File: config.mk
export PLATFORM = asap7
export DESIGN_NAME = apb_reg_bridge_flat
export DESIGN_NICKNAME = d
export VERILOG_FILES = /design/src/rtl/apb_reg_bridge_if.sv /design/src/rtl/apb_reg_bridge.sv /design/src/flat_wrapper.sv
export SDC_FILE = /design/constraint.sdc
export NUM_CORES = 1
export LEC_CHECK = 0
export BUFFER_PORTS_ARGS = -buffer_cell BUFx2_ASAP7_75t_R
export CORE_MARGIN = 1.2
export CORE_UTILIZATION = 50
export CORNER = TC
export CTS_CLUSTER_SIZE = 24
export DETAILED_ROUTE_END_ITERATION = 6
export PLACE_DENSITY = 0.81
export SKIP_LAST_GASP = 1
export SLEW_MARGIN = 10
export SYNTH_ARGS = -nofsm -noshare
export SYNTH_HDL_FRONTEND = slang
export SYNTH_SLANG_ARGS = --single-unit
File: constraint.sdc
# times in ps, capacitances in fF
create_clock -name pclk -period 290 [get_ports pclk]
set_input_delay 0 -clock pclk [delete_from_list [all_inputs] [get_ports pclk]]
set_output_delay 0 -clock pclk [all_outputs]
set_load 0.5 [all_outputs]
File: src/rtl/apb_reg_bridge_if.sv
// APB4 bus bundle between an APB requester and the apb_reg_bridge completer.
interface apb_reg_bridge_if #(
  parameter int ADDR_W = 12,
  parameter int DATA_W = 32
);
  logic                  psel;
  logic                  penable;
  logic                  pwrite;
  logic [ADDR_W-1:0]     paddr;
  logic [DATA_W-1:0]     pwdata;
  logic [DATA_W/8-1:0]   pstrb;
  logic [DATA_W-1:0]     prdata;
  logic                  pready;
  logic                  pslverr;

  modport master (
    output psel, penable, pwrite, paddr, pwdata, pstrb,
    input  prdata, pready, pslverr
  );

  modport slave (
    input  psel, penable, pwrite, paddr, pwdata, pstrb,
    output prdata, pready, pslverr
  );
endinterface

File: src/rtl/apb_reg_bridge.sv
// APB4 completer that turns each transfer into a one-cycle register request,
// waits for reg_ack (or a timeout) and answers with registered pready/pslverr.
module apb_reg_bridge #(
  parameter int ADDR_W    = 12,
  parameter int DATA_W    = 32,
  parameter int ADDR_SPAN = 4096,
  parameter int TIMEOUT   = 16
) (
  input  logic                 pclk,
  input  logic                 preset,
  apb_reg_bridge_if.slave      apb,
  output logic [ADDR_W-1:0]    reg_addr,
  output logic                 wr_en,
  output logic                 rd_en,
  output logic [DATA_W/8-1:0]  wr_msk,
  output logic [DATA_W-1:0]    wr_data,
  input  logic [DATA_W-1:0]    rd_data,
  input  logic                 reg_ack
);
  localparam int STRB_W = DATA_W / 8;
  localparam int LSB_W  = $clog2(STRB_W);
  localparam int CNT_W  = (TIMEOUT > 1) ? $clog2(TIMEOUT) : 1;
  localparam logic [ADDR_W:0]  SPAN_L  = (ADDR_W + 1)'(ADDR_SPAN);
  localparam logic [CNT_W-1:0] TO_LAST = CNT_W'((TIMEOUT > 0) ? TIMEOUT - 1 : 0);
  localparam logic [CNT_W-1:0] CNT_ONE = CNT_W'(1);
  localparam bit               TO_EN   = (TIMEOUT != 0);

  typedef enum logic [1:0] {
    S_IDLE = 2'd0,
    S_WAIT = 2'd1,
    S_RESP = 2'd2
  } state_t;

  state_t              state_r, state_s;
  logic [CNT_W-1:0]    cnt_r, cnt_s;
  logic                write_r, write_s;
  logic [ADDR_W-1:0]   reg_addr_r, reg_addr_s;
  logic [DATA_W-1:0]   wr_data_r, wr_data_s;
  logic [STRB_W-1:0]   wr_msk_r, wr_msk_s;
  logic [DATA_W-1:0]   prdata_r, prdata_s;
  logic                wr_en_r, wr_en_s;
  logic                rd_en_r, rd_en_s;
  logic                pready_r, pready_s;
  logic                pslverr_r, pslverr_s;
  logic                setup_s;
  logic                dec_err_s;
  logic                to_hit_s;

  assign setup_s   = apb.psel & ~apb.penable;
  // Out-of-span or not word-aligned addresses never reach the register file.
  assign dec_err_s = ({1'b0, apb.paddr} >= SPAN_L) || (apb.paddr[LSB_W-1:0] != {LSB_W{1'b0}});
  assign to_hit_s  = TO_EN && (cnt_r == TO_LAST);

  // State and all output registers; preset discards any pending request.
  always_ff @(posedge pclk) begin
    if (preset) begin
      state_r    <= S_IDLE;
      cnt_r      <= {CNT_W{1'b0}};
      write_r    <= 1'b0;
      reg_addr_r <= {ADDR_W{1'b0}};
      wr_data_r  <= {DATA_W{1'b0}};
      wr_msk_r   <= {STRB_W{1'b0}};
      prdata_r   <= {DATA_W{1'b0}};
      wr_en_r    <= 1'b0;
      rd_en_r    <= 1'b0;
      pready_r   <= 1'b0;
      pslverr_r  <= 1'b0;
    end else begin
      state_r    <= state_s;
      cnt_r      <= cnt_s;
      write_r    <= write_s;
      reg_addr_r <= reg_addr_s;
      wr_data_r  <= wr_data_s;
      wr_msk_r   <= wr_msk_s;
      prdata_r   <= prdata_s;
      wr_en_r    <= wr_en_s;
      rd_en_r    <= rd_en_s;
      pready_r   <= pready_s;
      pslverr_r  <= pslverr_s;
    end
  end

  // Next-state decision; ack wins over a timeout on the same WAIT cycle.
  always_comb begin
    state_s = state_r;
    case (state_r)
      S_IDLE: begin
        if (setup_s) begin
          state_s = dec_err_s ? S_RESP : S_WAIT;
        end else begin
          state_s = S_IDLE;
        end
      end
      S_WAIT: begin
        if (reg_ack || to_hit_s) begin
          state_s = S_RESP;
        end else begin
          state_s = S_WAIT;
        end
      end
      S_RESP:  state_s = S_IDLE;
      default: state_s = S_IDLE;
    endcase
  end

  // Next values of the registered outputs, request latch and wait counter.
  always_comb begin
    cnt_s      = cnt_r;
    write_s    = write_r;
    reg_addr_s = reg_addr_r;
    wr_data_s  = wr_data_r;
    wr_msk_s   = wr_msk_r;
    prdata_s   = prdata_r;
    wr_en_s    = 1'b0;
    rd_en_s    = 1'b0;
    pready_s   = 1'b0;
    pslverr_s  = 1'b0;
    case (state_r)
      S_IDLE: begin
        if (setup_s) begin
          write_s    = apb.pwrite;
          reg_addr_s = apb.paddr;
          wr_data_s  = apb.pwdata;
          wr_msk_s   = apb.pwrite ? apb.pstrb : {STRB_W{1'b0}};
          cnt_s      = {CNT_W{1'b0}};
          if (dec_err_s) begin
            pready_s  = 1'b1;
            pslverr_s = 1'b1;
          end else begin
            wr_en_s = apb.pwrite;
            rd_en_s = ~apb.pwrite;
          end
        end else begin
          cnt_s = cnt_r;
        end
      end
      S_WAIT: begin
        if (reg_ack) begin
          pready_s = 1'b1;
          prdata_s = write_r ? prdata_r : rd_data;
        end else if (to_hit_s) begin
          pready_s  = 1'b1;
          pslverr_s = 1'b1;
          prdata_s  = write_r ? prdata_r : {DATA_W{1'b0}};
        end else begin
          cnt_s = cnt_r + CNT_ONE;
        end
      end
      S_RESP:  cnt_s = cnt_r;
      default: cnt_s = cnt_r;
    endcase
  end

  assign apb.prdata  = prdata_r;
  assign apb.pready  = pready_r;
  assign apb.pslverr = pslverr_r;
  assign reg_addr    = reg_addr_r;
  assign wr_data     = wr_data_r;
  assign wr_msk      = wr_msk_r;
  assign wr_en       = wr_en_r;
  assign rd_en       = rd_en_r;
endmodule

File: src/flat_wrapper.sv
// flat-port wrapper written by rule: the top's interface ports become plain ports
module apb_reg_bridge_flat 
#(
  parameter int ADDR_W    = 12,
  parameter int DATA_W    = 32,
  parameter int ADDR_SPAN = 4096,
  parameter int TIMEOUT   = 16
)
  (pclk, preset, reg_addr, wr_en, rd_en, wr_msk, wr_data, rd_data, reg_ack, apb_psel, apb_penable, apb_pwrite, apb_paddr, apb_pwdata, apb_pstrb, apb_prdata, apb_pready, apb_pslverr);
  apb_reg_bridge_if #(.ADDR_W(ADDR_W), .DATA_W(DATA_W)) apb_i ();
  input  logic pclk;
  input  logic preset;
  output logic [ADDR_W-1:0] reg_addr;
  output logic wr_en;
  output logic rd_en;
  output logic [DATA_W/8-1:0] wr_msk;
  output logic [DATA_W-1:0] wr_data;
  input  logic [DATA_W-1:0] rd_data;
  input  logic reg_ack;
  input wire logic [$bits(apb_i.psel)-1:0] apb_psel;
  input wire logic [$bits(apb_i.penable)-1:0] apb_penable;
  input wire logic [$bits(apb_i.pwrite)-1:0] apb_pwrite;
  input wire logic [$bits(apb_i.paddr)-1:0] apb_paddr;
  input wire logic [$bits(apb_i.pwdata)-1:0] apb_pwdata;
  input wire logic [$bits(apb_i.pstrb)-1:0] apb_pstrb;
  output wire logic [$bits(apb_i.prdata)-1:0] apb_prdata;
  output wire logic [$bits(apb_i.pready)-1:0] apb_pready;
  output wire logic [$bits(apb_i.pslverr)-1:0] apb_pslverr;
  assign apb_i.psel = apb_psel;
  assign apb_i.penable = apb_penable;
  assign apb_i.pwrite = apb_pwrite;
  assign apb_i.paddr = apb_paddr;
  assign apb_i.pwdata = apb_pwdata;
  assign apb_i.pstrb = apb_pstrb;
  assign apb_prdata = apb_i.prdata;
  assign apb_pready = apb_i.pready;
  assign apb_pslverr = apb_i.pslverr;
  apb_reg_bridge #(.ADDR_W(ADDR_W), .DATA_W(DATA_W), .ADDR_SPAN(ADDR_SPAN), .TIMEOUT(TIMEOUT)) u_core (.pclk(pclk), .preset(preset), .apb(apb_i), .reg_addr(reg_addr), .wr_en(wr_en), .rd_en(rd_en), .wr_msk(wr_msk), .wr_data(wr_data), .rd_data(rd_data), .reg_ack(reg_ack));
endmodule
==> results of run 1 <==
cell families after synthesis:
group	after synthesis	share of synthesized area (%)
DFF	90	47.2
xor gates and xnor gates	1	0.288
buffers and inverters	128	12.3
and+or+nand+nor	136	22.5
AOI/OAI and AO/OA	92	17.8
what timing repair did:
action / in CTS / in global routing
endpoints found under the setup margin: 0 / 2
hold buffers: 137 / 74
hold endpoints to repair: 88 / 41
resized for setup: 0 / 1
area by class of cell:
class | count | area (um^2)
fill | 460 | 22.0
clock inverter | 2 | 0.146
sequential | 90 | 26.3
clock buffer | 14 | 1.59
tap | 76 | 2.22
multi-input combinational | 229 | 22.6
timing repair buffer | 388 | 28.5
inverter | 94 | 4.20
worst min-delay path, cell delays in order:
cell and delay, ps:
BUFx2 17, BUFx3 49, AOI211x1 21
registers in the layout, indices dropped and copies added (netlist names), 2 cells and up:
name               cells
u_core.apb.prdata     32
u_core.wr_data        32
u_core.reg_addr       12
u_core.cnt_r           4
u_core.wr_msk          4
u_core.state_r         2
power by group through the flow:
stage | clock network [mW] | logic, mW | registers, mW
3_3_place_gp | 0 | 0.0980 | 0.407
2_1_floorplan | 0 | 0.0596 | 0.406
4_1_cts | 0.221 | 0.122 | 0.390
6_report | 0.222 | 0.141 | 0.390
5_1_grt | 0.233 | 0.148 | 0.391
3_5_place_dp | 0 | 0.0988 | 0.407
per-layer routing:
layer  wire, um  track usage, %  up-vias
M1            -               -     2184
M2          535            21.4     2789
M3          795            20.7      403
M4          189            5.20      102
M5           85            3.68        0
M6            0               0        0
M7            0               0        -
cells in the final DEF, fill, tap and decap left out, types with 3 or more instances in the layout:
master    synthesis  layout
AND3x1            9       9
BUFx10            0       4
AO21x1           32      32
NAND2x1           3       3
INVx2             2       3
INVx1            91      90
BUFx2            31     389
AND2x2            6       6
OR3x1             3       3
OA211x2          48      48
OR2x2            44      44
NOR2x1           33      33
DFFHQNx1         90      89
AND4x1           33      33
OA21x2            6       6
BUFx3             1       6
final timing paths:
kind / to / slack, ps / cells past startpoint
max: u_core.wr_en / 10 / 7
min: u_core.state_r[0] / 4 / 3
max reg2reg: u_core.wr_en / 10 / 7
min reg2reg: u_core.apb.prdata[5] / 72 / 2
==> impl_metrics.py, run 1 <==
metrics = {
    "logic_synthesis": {
        "yosysWarnings": 1,
        "ys_types": 25,
        "yosysTopAreaCell": "DFFHQNx1",
        "netlist_area_um2": 55.6,
        "netlist.area_leader.share_pct": 47.2,
        "synth_commonest_cells": "INVx1 (91), DFFHQNx1 (90), OA211x2 (48), OR2x2 (44)",
        "synthArstFlopShare_pct": 0,
        "synth-seq-area-share_pct": 47.2,
        "ys_ff_latch": 90,
        "synth_most_common_cell": "INVx1",
        "synth_nets": 533,
        "synth_ff_type": "DFFHQNx1",
        "postSynthAreaPerCell_um2": 0.124,
        "synth.top_cells.by_area": "DFFHQNx1 (47%), OA211x2 (10%), INVx1 (7.2%), OR2x2 (6.9%), AND4x1 (6.1%)",
        "syn_inst": 447,
    },
    "sta": {
        "worst_slack_ps": 9.52,
        "tightestPinTransition_ps": 137,
        "fin_setup_tns_ps": 0,
        "hold_slack_ps": 3.80,
        "clock_skew_ps": 6.33,
        "finalHoldViolCount": 0,
        "maxSlewViolCount": 0,
        "finalCritPeriodShare_pct": 96.7,
        "rsz0062_at_grt": "no",
        "fmax_mhz": 3570,
        "period_minus_slack_ps": 280,
        "slew_headroom_pct": 57.3,
        "setup_viol": 0,
    },
    "power": {
        "power_frac_clock_pct": 29.5,
        "swShare_pct": 24.9,
        "comb_power_share_pct": 18.8,
        "peakVddDrop_mv": 4.66,
        "p_sw_mw": 0.188,
        "leakagePower_nw": 84.8,
        "pwr-share-seq_pct": 51.7,
        "finalPower_mw": 0.754,
        "power.internal_mw": 0.566,
        "cellPowerDensity_nw_per_um2": 8820,
    },
    "floorplanning": {
        "die_h_um": 12.9,
        "design.core.area_um2": 107,
        "die_area_um2": 168,
        "fp.dieW_um": 12.9,
        "rows": 38,
        "start_util_pct": 51.8,
        "pin_count": 170,
    },
    "clock_network": {
        "cts_tree": "done",
        "clk_latency_ps": 68,
        "cts_root_buf": "BUFx2",
        "cts_setup_buffers": 0,
        "cts.sinks": 90,
        "path_clk_slew_ps": 41,
        "clockBufferDepth": 2,
        "numCtsBuffers": 9,
        "cts_max_level": 3,
    },
    "setup_path": {
        "crit_family": "buffers and inverters",
        "cp.arrival_ps": 336,
        "crit_required_ps": 346,
        "path_cells": "INVx4 > OR4x1 > BUFx3 > OR5x1 > BUFx2 > INVx2 > BUFx2",
        "worst_setup_path_start_kind": "flip-flop",
        "cp_num_buf_inv": 5,
        "slowest_stage": "DFFHQNx2",
        "crit_fanout": 24,
        "end_kind": "flip-flop",
        "worst-setup-path-type": "reg -> reg",
        "max_stage_delay_ps": 81,
        "cp-startpoint": "u_core.state_r[1]",
        "crit_top_cell": "BUFx2",
        "timing.rr.start": "u_core.state_r[1]",
    },
    "cells_and_area": {
        "fin_util_pct": 79.5,
        "antenna_cells": 0,
        "nets": 898,
        "layoutNonFillerInstCount": 893,
        "fin_area_um2": 85.5,
        "drive_above_1_share_pct": 62.9,
        "syn_to_final_growth_pct": 53.7,
    },
    "placement": {
        "placed_area_um2": 68.4,
        "io_buffers": 169,
        "dp_hpwl_um": 904,
        "pre_cts_slack_ps": 35.7,
        "place_inst": 666,
        "place.gp.congestion": 0.529,
    },
    "global_route": {
        "grtUsageTotal_pct": 10.4,
        "grt-ovfl-total": 0,
        "grt_pass1_vias": 5066,
        "grt_max_degree": 88,
        "grt_pass1_wl_mm": 2.30,
    },
    "detailed_routing": {
        "wl_per_cell_um": 1.80,
        "dr_total_vias": 5478,
        "route.detailed.drc": 0,
        "routed_via_density": 6.13,
        "first_pass_iters": 3,
        "drt_iter0_markers": 104,
        "ant_nets": 0,
        "routed_wl_mm": 1.61,
    },
    "min_path": {
        "holdCritPathClass": "in -> reg",
        "min_from": "preset",
    },
    "run": {
        "cap_violations": 0,
    },
    "outcome": {
        "status": "complete, no violations",
    },
}
(Power assumes the default switching activity.)
==> run 2: changes to the inputs <==
- ABC_AREA: not set -> 1
- CORE_UTILIZATION: 50 -> 52
- PLACE_DENSITY: 0.81 -> 0.82
==> run 2 against run 1 <==
Compared with the run above:
- final cell count is 10% higher
- critical path type unchanged
- sequential share of layout area is 3.9 points lower
- flip-flop and latch count stayed put
- synthesized cell count is 11% higher
- worst setup slack better by 1.0 ps
- die area is 9.4% higher
- total power is 16% higher
- clock power is 33% higher
- highest routed layer unchanged
- cell area is 14% higher
- non-clock buffer count is 40 higher
- critical path depth stayed put
- largest cell class unchanged
- first-iteration DRC count is 22% higher
==> impl_metrics.py, run 2 <==
metrics = {
    "outcome": {
        "status": "complete, no violations",
    },
    "setup_path": {
        "crit_family": "simple AND/OR/NAND/NOR gates",
        "r2r_slack_ps": 11,
        "path_cells": "NAND2x1 > NOR2x2 > BUFx10 > NOR2x1 > NOR2x1 > NAND2x1 > AOI21x1",
        "cp.arrival_ps": 341,
        "crit_fanout": 48,
        "slowest_stage": "DFFHQNx1",
        "cp_num_buf_inv": 1,
        "r2r-end": "u_core.cnt_r[3]",
        "timing.rr.start": "u_core.state_r[0]",
        "max_stage_delay_ps": 73,
        "worst_setup_path_start_kind": "flip-flop",
        "crit_required_ps": 352,
        "end_kind": "flip-flop",
        "worstRegToRegCells": 7,
        "worst-setup-path-type": "reg -> reg",
    },
    "logic_synthesis": {
        "synthSimpleGateAreaFrac_pct": 17.5,
        "synth_most_common_cell": "INVx1",
        "yosysTopAreaCell": "DFFHQNx1",
        "synthArstFlopShare_pct": 0,
        "synth_ff_type": "DFFHQNx1",
        "synth_comb_area_leader": "compound AO/OA/AOI/OAI gates",
        "ys_types": 23,
        "synth_commonest_cells": "INVx1 (95), DFFHQNx1 (90), OA21x2 (90), AOI21x1 (41), OAI21x1 (38)",
        "yosysWarnings": 1,
        "synthAdderAreaFrac_pct": 0,
        "netlist.area_leader.share_pct": 40.7,
        "postSynthAreaPerCell_um2": 0.130,
        "synth_nets": 582,
        "ys_ff_latch": 90,
        "netlist_area_um2": 64.6,
        "synth_xor_area_share_pct": 0,
        "syn_inst": 496,
        "synth.top_cells.by_area": "DFFHQNx1 (41%), OA21x2 (14%), NAND3x1 (7.9%), AOI21x1 (7.4%), OAI21x1 (6.9%)",
        "synth_compound_area_share_pct": 29.4,
        "synth-seq-area-share_pct": 40.7,
    },
    "floorplanning": {
        "rows": 40,
        "die_h_um": 13.5,
        "pin_count": 170,
        "die_area_um2": 183,
        "start_util_pct": 54.0,
        "design.core.area_um2": 120,
        "fp.dieW_um": 13.5,
    },
    "detailed_routing": {
        "first_pass_iters": 4,
        "routed_via_density": 6.39,
        "route.detailed.drc": 0,
        "dr_total_vias": 6285,
        "routed_wl_mm": 1.98,
        "wl_per_cell_um": 2.01,
        "ant_nets": 0,
        "drt_iter0_markers": 127,
    },
    "run": {
        "cap_violations": 0,
    },
    "min_path": {
        "holdCritPathClass": "in -> reg",
        "min_path_cells": 5,
        "min_from": "apb_pwdata[17]",
        "hold_path_end": "u_core.wr_data[17]",
    },
    "clock_network": {
        "clockBufferDepth": 2,
        "numCtsBuffers": 9,
        "cts_tree": "done",
        "clk_latency_ps": 67,
        "cts_resized": 0,
        "cts.sinks": 90,
        "cts_root_buf": "BUFx4",
        "path_clk_slew_ps": 33,
        "cts_max_level": 3,
    },
    "cells_and_area": {
        "nets": 985,
        "syn_to_final_growth_pct": 51.5,
        "layout.cells.most_common": "BUFx2",
        "antenna_cells": 0,
        "mostFrequentLayoutCells": "BUFx2 (416), INVx1 (94), OA21x2 (90)",
        "drive_above_1_share_pct": 64.4,
        "layoutNonFillerInstCount": 984,
    },
    "sta": {
        "fin_setup_tns_ps": 0,
        "tightestPinTransition_ps": 167,
        "setup_viol": 0,
        "finalHoldViolCount": 0,
        "finalCritPeriodShare_pct": 96.4,
        "clock_skew_ps": 4.89,
        "period_minus_slack_ps": 279,
        "maxSlewViolCount": 0,
        "slew_headroom_pct": 47.9,
        "rsz0062_at_grt": "no",
        "fmax_mhz": 3580,
    },
    "global_route": {
        "grt_pass1_wl_mm": 2.67,
        "grt_pass1_vias": 5551,
        "grt_max_degree": 49,
        "grt-ovfl-total": 0,
        "grtUsageTotal_pct": 11.5,
    },
    "placement": {
        "io_buffers": 169,
        "place_inst": 721,
        "place.gp.congestion": 0.555,
        "dp_hpwl_mm": 1.06,
    },
    "power": {
        "peakVddDrop_mv": 7.25,
        "cellPowerDensity_nw_per_um2": 8950,
        "leakagePower_nw": 94.1,
    },
}
run 2: cell types whose count changed after synthesis, moves of 5 or more:
cell / before / now
AND2x2: 6 / 37
AND3x1: 9 / 4
AND4x1: 33 / 0
AO21x1: 32 / 7
AOI21x1: 0 / 41
BUFx2: 31 / 21
BUFx3: 1 / 7
NAND2x1: 3 / 9
NAND3x1: 0 / 32
NOR2x1: 33 / 7
OA211x2: 48 / 0
OA21x2: 6 / 90
OAI21x1: 1 / 38
OR2x2: 44 / 0
run 2: per-stage QoR:
stage / hold WS [ps] / instance area, um^2 / total power [mW] / setup slack, ps / utilization, %
after floorplan: 2.57 / 64.6 / 0.488 / 65.5 / -
after global placement: 24.2 / 77.0 / 0.527 / 37.1 / 64.4
after detailed placement: 24.7 / 77.0 / 0.528 / 33.6 / 64.4
after CTS: -41.3 / 90.7 / 0.843 / 25.3 / 75.9
after global routing: -0.835 / 97.8 / 0.891 / 7.21 / 81.8
final: 3.68 / 97.8 / 0.875 / 10.6 / 81.8
run 2: report_power, final:
group | switching [mW] | internal [mW]
combinational | 0.0811 | 0.108
clock | 0.143 | 0.153
sequential | 0.00588 | 0.384
total | 0.230 | 0.645
run 2: cell families (layout without fill, tap and decap cells):
kind of cell / count (synthesis) / count (layout)
buf+inv: 134 / 542
flops: 90 / 90
compound gates: 176 / 176
simple gates: 96 / 96
run 2: worst register-to-register path, delay by kind of cell (launching register included):
kind	cells	stage delay [ps]
AOI/OAI and AO/OA	1	11
and+or+nand+nor	5	157
buffers and inverters	1	33
DFF	1	73
run 2: area by class of cell:
| cell class | instances | area (um^2) |
|---|---|---|
| multi-input cells | 272 | 30.3 |
| inverters | 98 | 4.39 |
| clock inverters | 3 | 0.758 |
| clock buffers | 13 | 2.11 |
| flip-flops and latches | 90 | 26.3 |
| repair buffers | 428 | 31.7 |
| well taps | 80 | 2.33 |
| fillers | 433 | 21.7 |
run 2: metal layers:
layer	GRT usage, %	vias to the layer above	part of all wire (%)	wire, um
M1	-	2376	-	-
M2	21.2	3305	29	580
M3	24.7	463	53	1050
M4	4.05	141	9.0	177
M5	5.92	0	8.7	172
M6	0	0	0	0
M7	0	-	0	0
run 2: worst max path at each step:
stage | from | endpoint | cells after the start
2_1_floorplan | u_core.cnt_r[2] | u_core.apb.prdata[22] | 6
3_3_place_gp | u_core.state_r[0] | u_core.cnt_r[2] | 7
3_5_place_dp | u_core.state_r[0] | u_core.cnt_r[3] | 7
4_1_cts | u_core.state_r[0] | u_core.cnt_r[3] | 7
5_1_grt | u_core.cnt_r[0] | u_core.apb.prdata[26] | 7
6_report | u_core.state_r[0] | u_core.cnt_r[3] | 7
run 2: what timing repair did:
item,CTS,global route
hold buffers,149,98
setup endpoints to repair,0,0
setup buffers,0,0
hold endpoints to repair,90,65
==> run 3: changes to the inputs <==
- PLACE_DENSITY: 0.82 -> 0.94
==> run 3 against run 2 <==
Compared with the run above:
- combinational power about the same
- via count down 1.1%
- critical endpoint is now u_core.apb.prdata[24]
- critical path type unchanged
- final cell count down 1.8%
- sequential share of layout area up 0.48 points
- global-route usage up 0.20 points
- flip-flop and latch count unchanged
- highest routed layer unchanged
- total power down 3.7%
- hold slack worse by 1.1 ps
- maximum frequency down 0.61%
- largest cell class unchanged
==> impl_metrics.py, run 3 (synthesis results as in run 2) <==
metrics = {
    "detailed_routing": {
        "first_pass_iters": 5,
        "routed_via_density": 6.43,
        "ant_nets": 0,
        "route.layer.m2.wl_um": 579,
        "route.detailed.drc": 0,
        "drt_iter0_markers": 64,
        "routed_wl_mm": 2.05,
        "highest_layer": "M5",
        "wl_m4_um": 190,
        "dr_wl_m3_mm": 1.12,
        "wl_per_cell_um": 2.12,
        "dr_total_vias": 6213,
    },
    "setup_path": {
        "worst_setup_path_start_kind": "flip-flop",
        "worst-setup-path-type": "reg -> reg",
        "end_kind": "flip-flop",
        "crit_fanout": 32,
        "crit_required_ps": 354,
        "cp.arrival_ps": 346,
        "cp-startpoint": "u_core.cnt_r[2]",
        "timing.rr.start": "u_core.cnt_r[2]",
    },
    "sta": {
        "finalCritPeriodShare_pct": 97.0,
        "clock_skew_ps": 4.81,
        "worst_slack_ps": 8.83,
        "period_minus_slack_ps": 281,
        "finalHoldViolCount": 0,
        "slew_headroom_pct": 69.7,
        "fmax_mhz": 3560,
        "setup_viol": 0,
        "tightestPinTransition_ps": 97.0,
        "maxSlewViolCount": 0,
        "rsz0062_at_grt": "no",
        "fin_setup_tns_ps": 0,
    },
    "clock_network": {
        "numCtsBuffers": 9,
        "path_clk_slew_ps": 33,
        "cts_tree": "done",
        "clockBufferDepth": 2,
        "cts_max_level": 3,
        "cts_resized": 0,
        "clk_latency_ps": 66,
        "postCtsHoldBufs": 148,
        "cts_setup_buffers": 0,
        "cts.sinks": 90,
        "cts_root_buf": "BUFx4",
    },
    "power": {
        "leakagePower_nw": 92.4,
        "cellPowerDensity_nw_per_um2": 8770,
        "peakVddDrop_mv": 6.57,
    },
    "global_route": {
        "grtUsageTotal_pct": 11.7,
        "grt-ovfl-total": 0,
        "grt_pass1_wl_mm": 2.71,
        "grt_max_degree": 46,
        "grt_pass1_vias": 5569,
    },
    "cells_and_area": {
        "multiInputGateArea_um2": 30.3,
        "syn_to_final_growth_pct": 48.8,
        "drive_above_1_share_pct": 63.7,
        "regArea_um2": 26.3,
        "fin_area_um2": 96.1,
        "layout.cells.most_common": "BUFx2",
        "nets": 967,
        "fill_cells": 385,
        "antenna_cells": 0,
        "mostFrequentLayoutCells": "BUFx2 (400), INVx1 (94), OA21x2 (90)",
    },
    "placement": {
        "placed_area_um2": 76.9,
        "dp_hpwl_mm": 1.08,
        "pre_cts_slack_ps": 46.3,
        "io_buffers": 169,
        "place.gp.congestion": 0.581,
    },
    "run": {
        "cap_violations": 0,
    },
    "min_path": {
        "holdCritPathClass": "in -> reg",
        "min_from": "apb_pwdata[8]",
    },
    "floorplanning": {
        "start_util_pct": 54.0,
        "die_h_um": 13.5,
        "fp.dieW_um": 13.5,
        "die_area_um2": 183,
        "design.core.area_um2": 120,
        "rows": 40,
        "pin_count": 170,
    },
    "outcome": {
        "status": "complete, no violations",
    },
}
## run 3: changes by cell type in the layout (fill, tap and decap cells not counted), sizes merged
cell     change
BUF         -20
CKINVDC      -1
INV          +3
## run 3: report_power, final
part / internal, mW / total [mW] / switching [mW] / leakage (nW)
clock: 0.118 / 0.267 / 0.149 / 2.88
sequential: 0.384 / 0.389 / 0.00561 / 20.0
combinational: 0.105 / 0.187 / 0.0812 / 69.5
## run 3: layout make-up
| type | count | share of cell area [%] |
|---|---|---|
| Timing Repair Buffer | 410 | 31.7 |
| Multi-Input combinational cell | 272 | 31.5 |
| Sequential cell | 90 | 27.3 |
| Inverter | 98 | 4.57 |
| Tap cell | 80 | 2.43 |
| Clock buffer | 11 | 1.62 |
| Clock inverter | 5 | 0.834 |
## run 3: through the flow
step	instances	power (mW)	hold WS [ps]	utilization, %
floorplan	496	0.488	2.57	-
finish	966	0.843	2.58	80.4
global placement	719	0.526	24.4	64.3
detailed placement	719	0.528	24.1	64.3
global route	966	0.858	0.223	80.4
CTS	883	0.812	-33.0	75.3
## run 3: worst paths after layout
check / end / slack, ps / cells past startpoint
worst min register to register: u_core.apb.prdata[8] / 62 / 3
worst min-delay path: u_core.wr_data[8] / 3 / 5
worst max register to register: u_core.apb.prdata[24] / 9 / 7
worst max-delay path: u_core.apb.prdata[24] / 9 / 7
## run 3: critical path, stage by stage, from the launching register on
cell and delay (ps):
DFFHQNx1 79, NOR2x1 28, NAND2x1 31, AOI21x1 18
BUFx6f 40, NAND3x1 31, AOI21x1 14, BUFx2 22
## run 3: metal layers
metal,GRT usage (%),vias to the layer above
M3,26.6,499
M7,0,-
M2,21.0,3229
M6,0,0
M1,-,2340
M4,3.54,145
M5,5.18,0
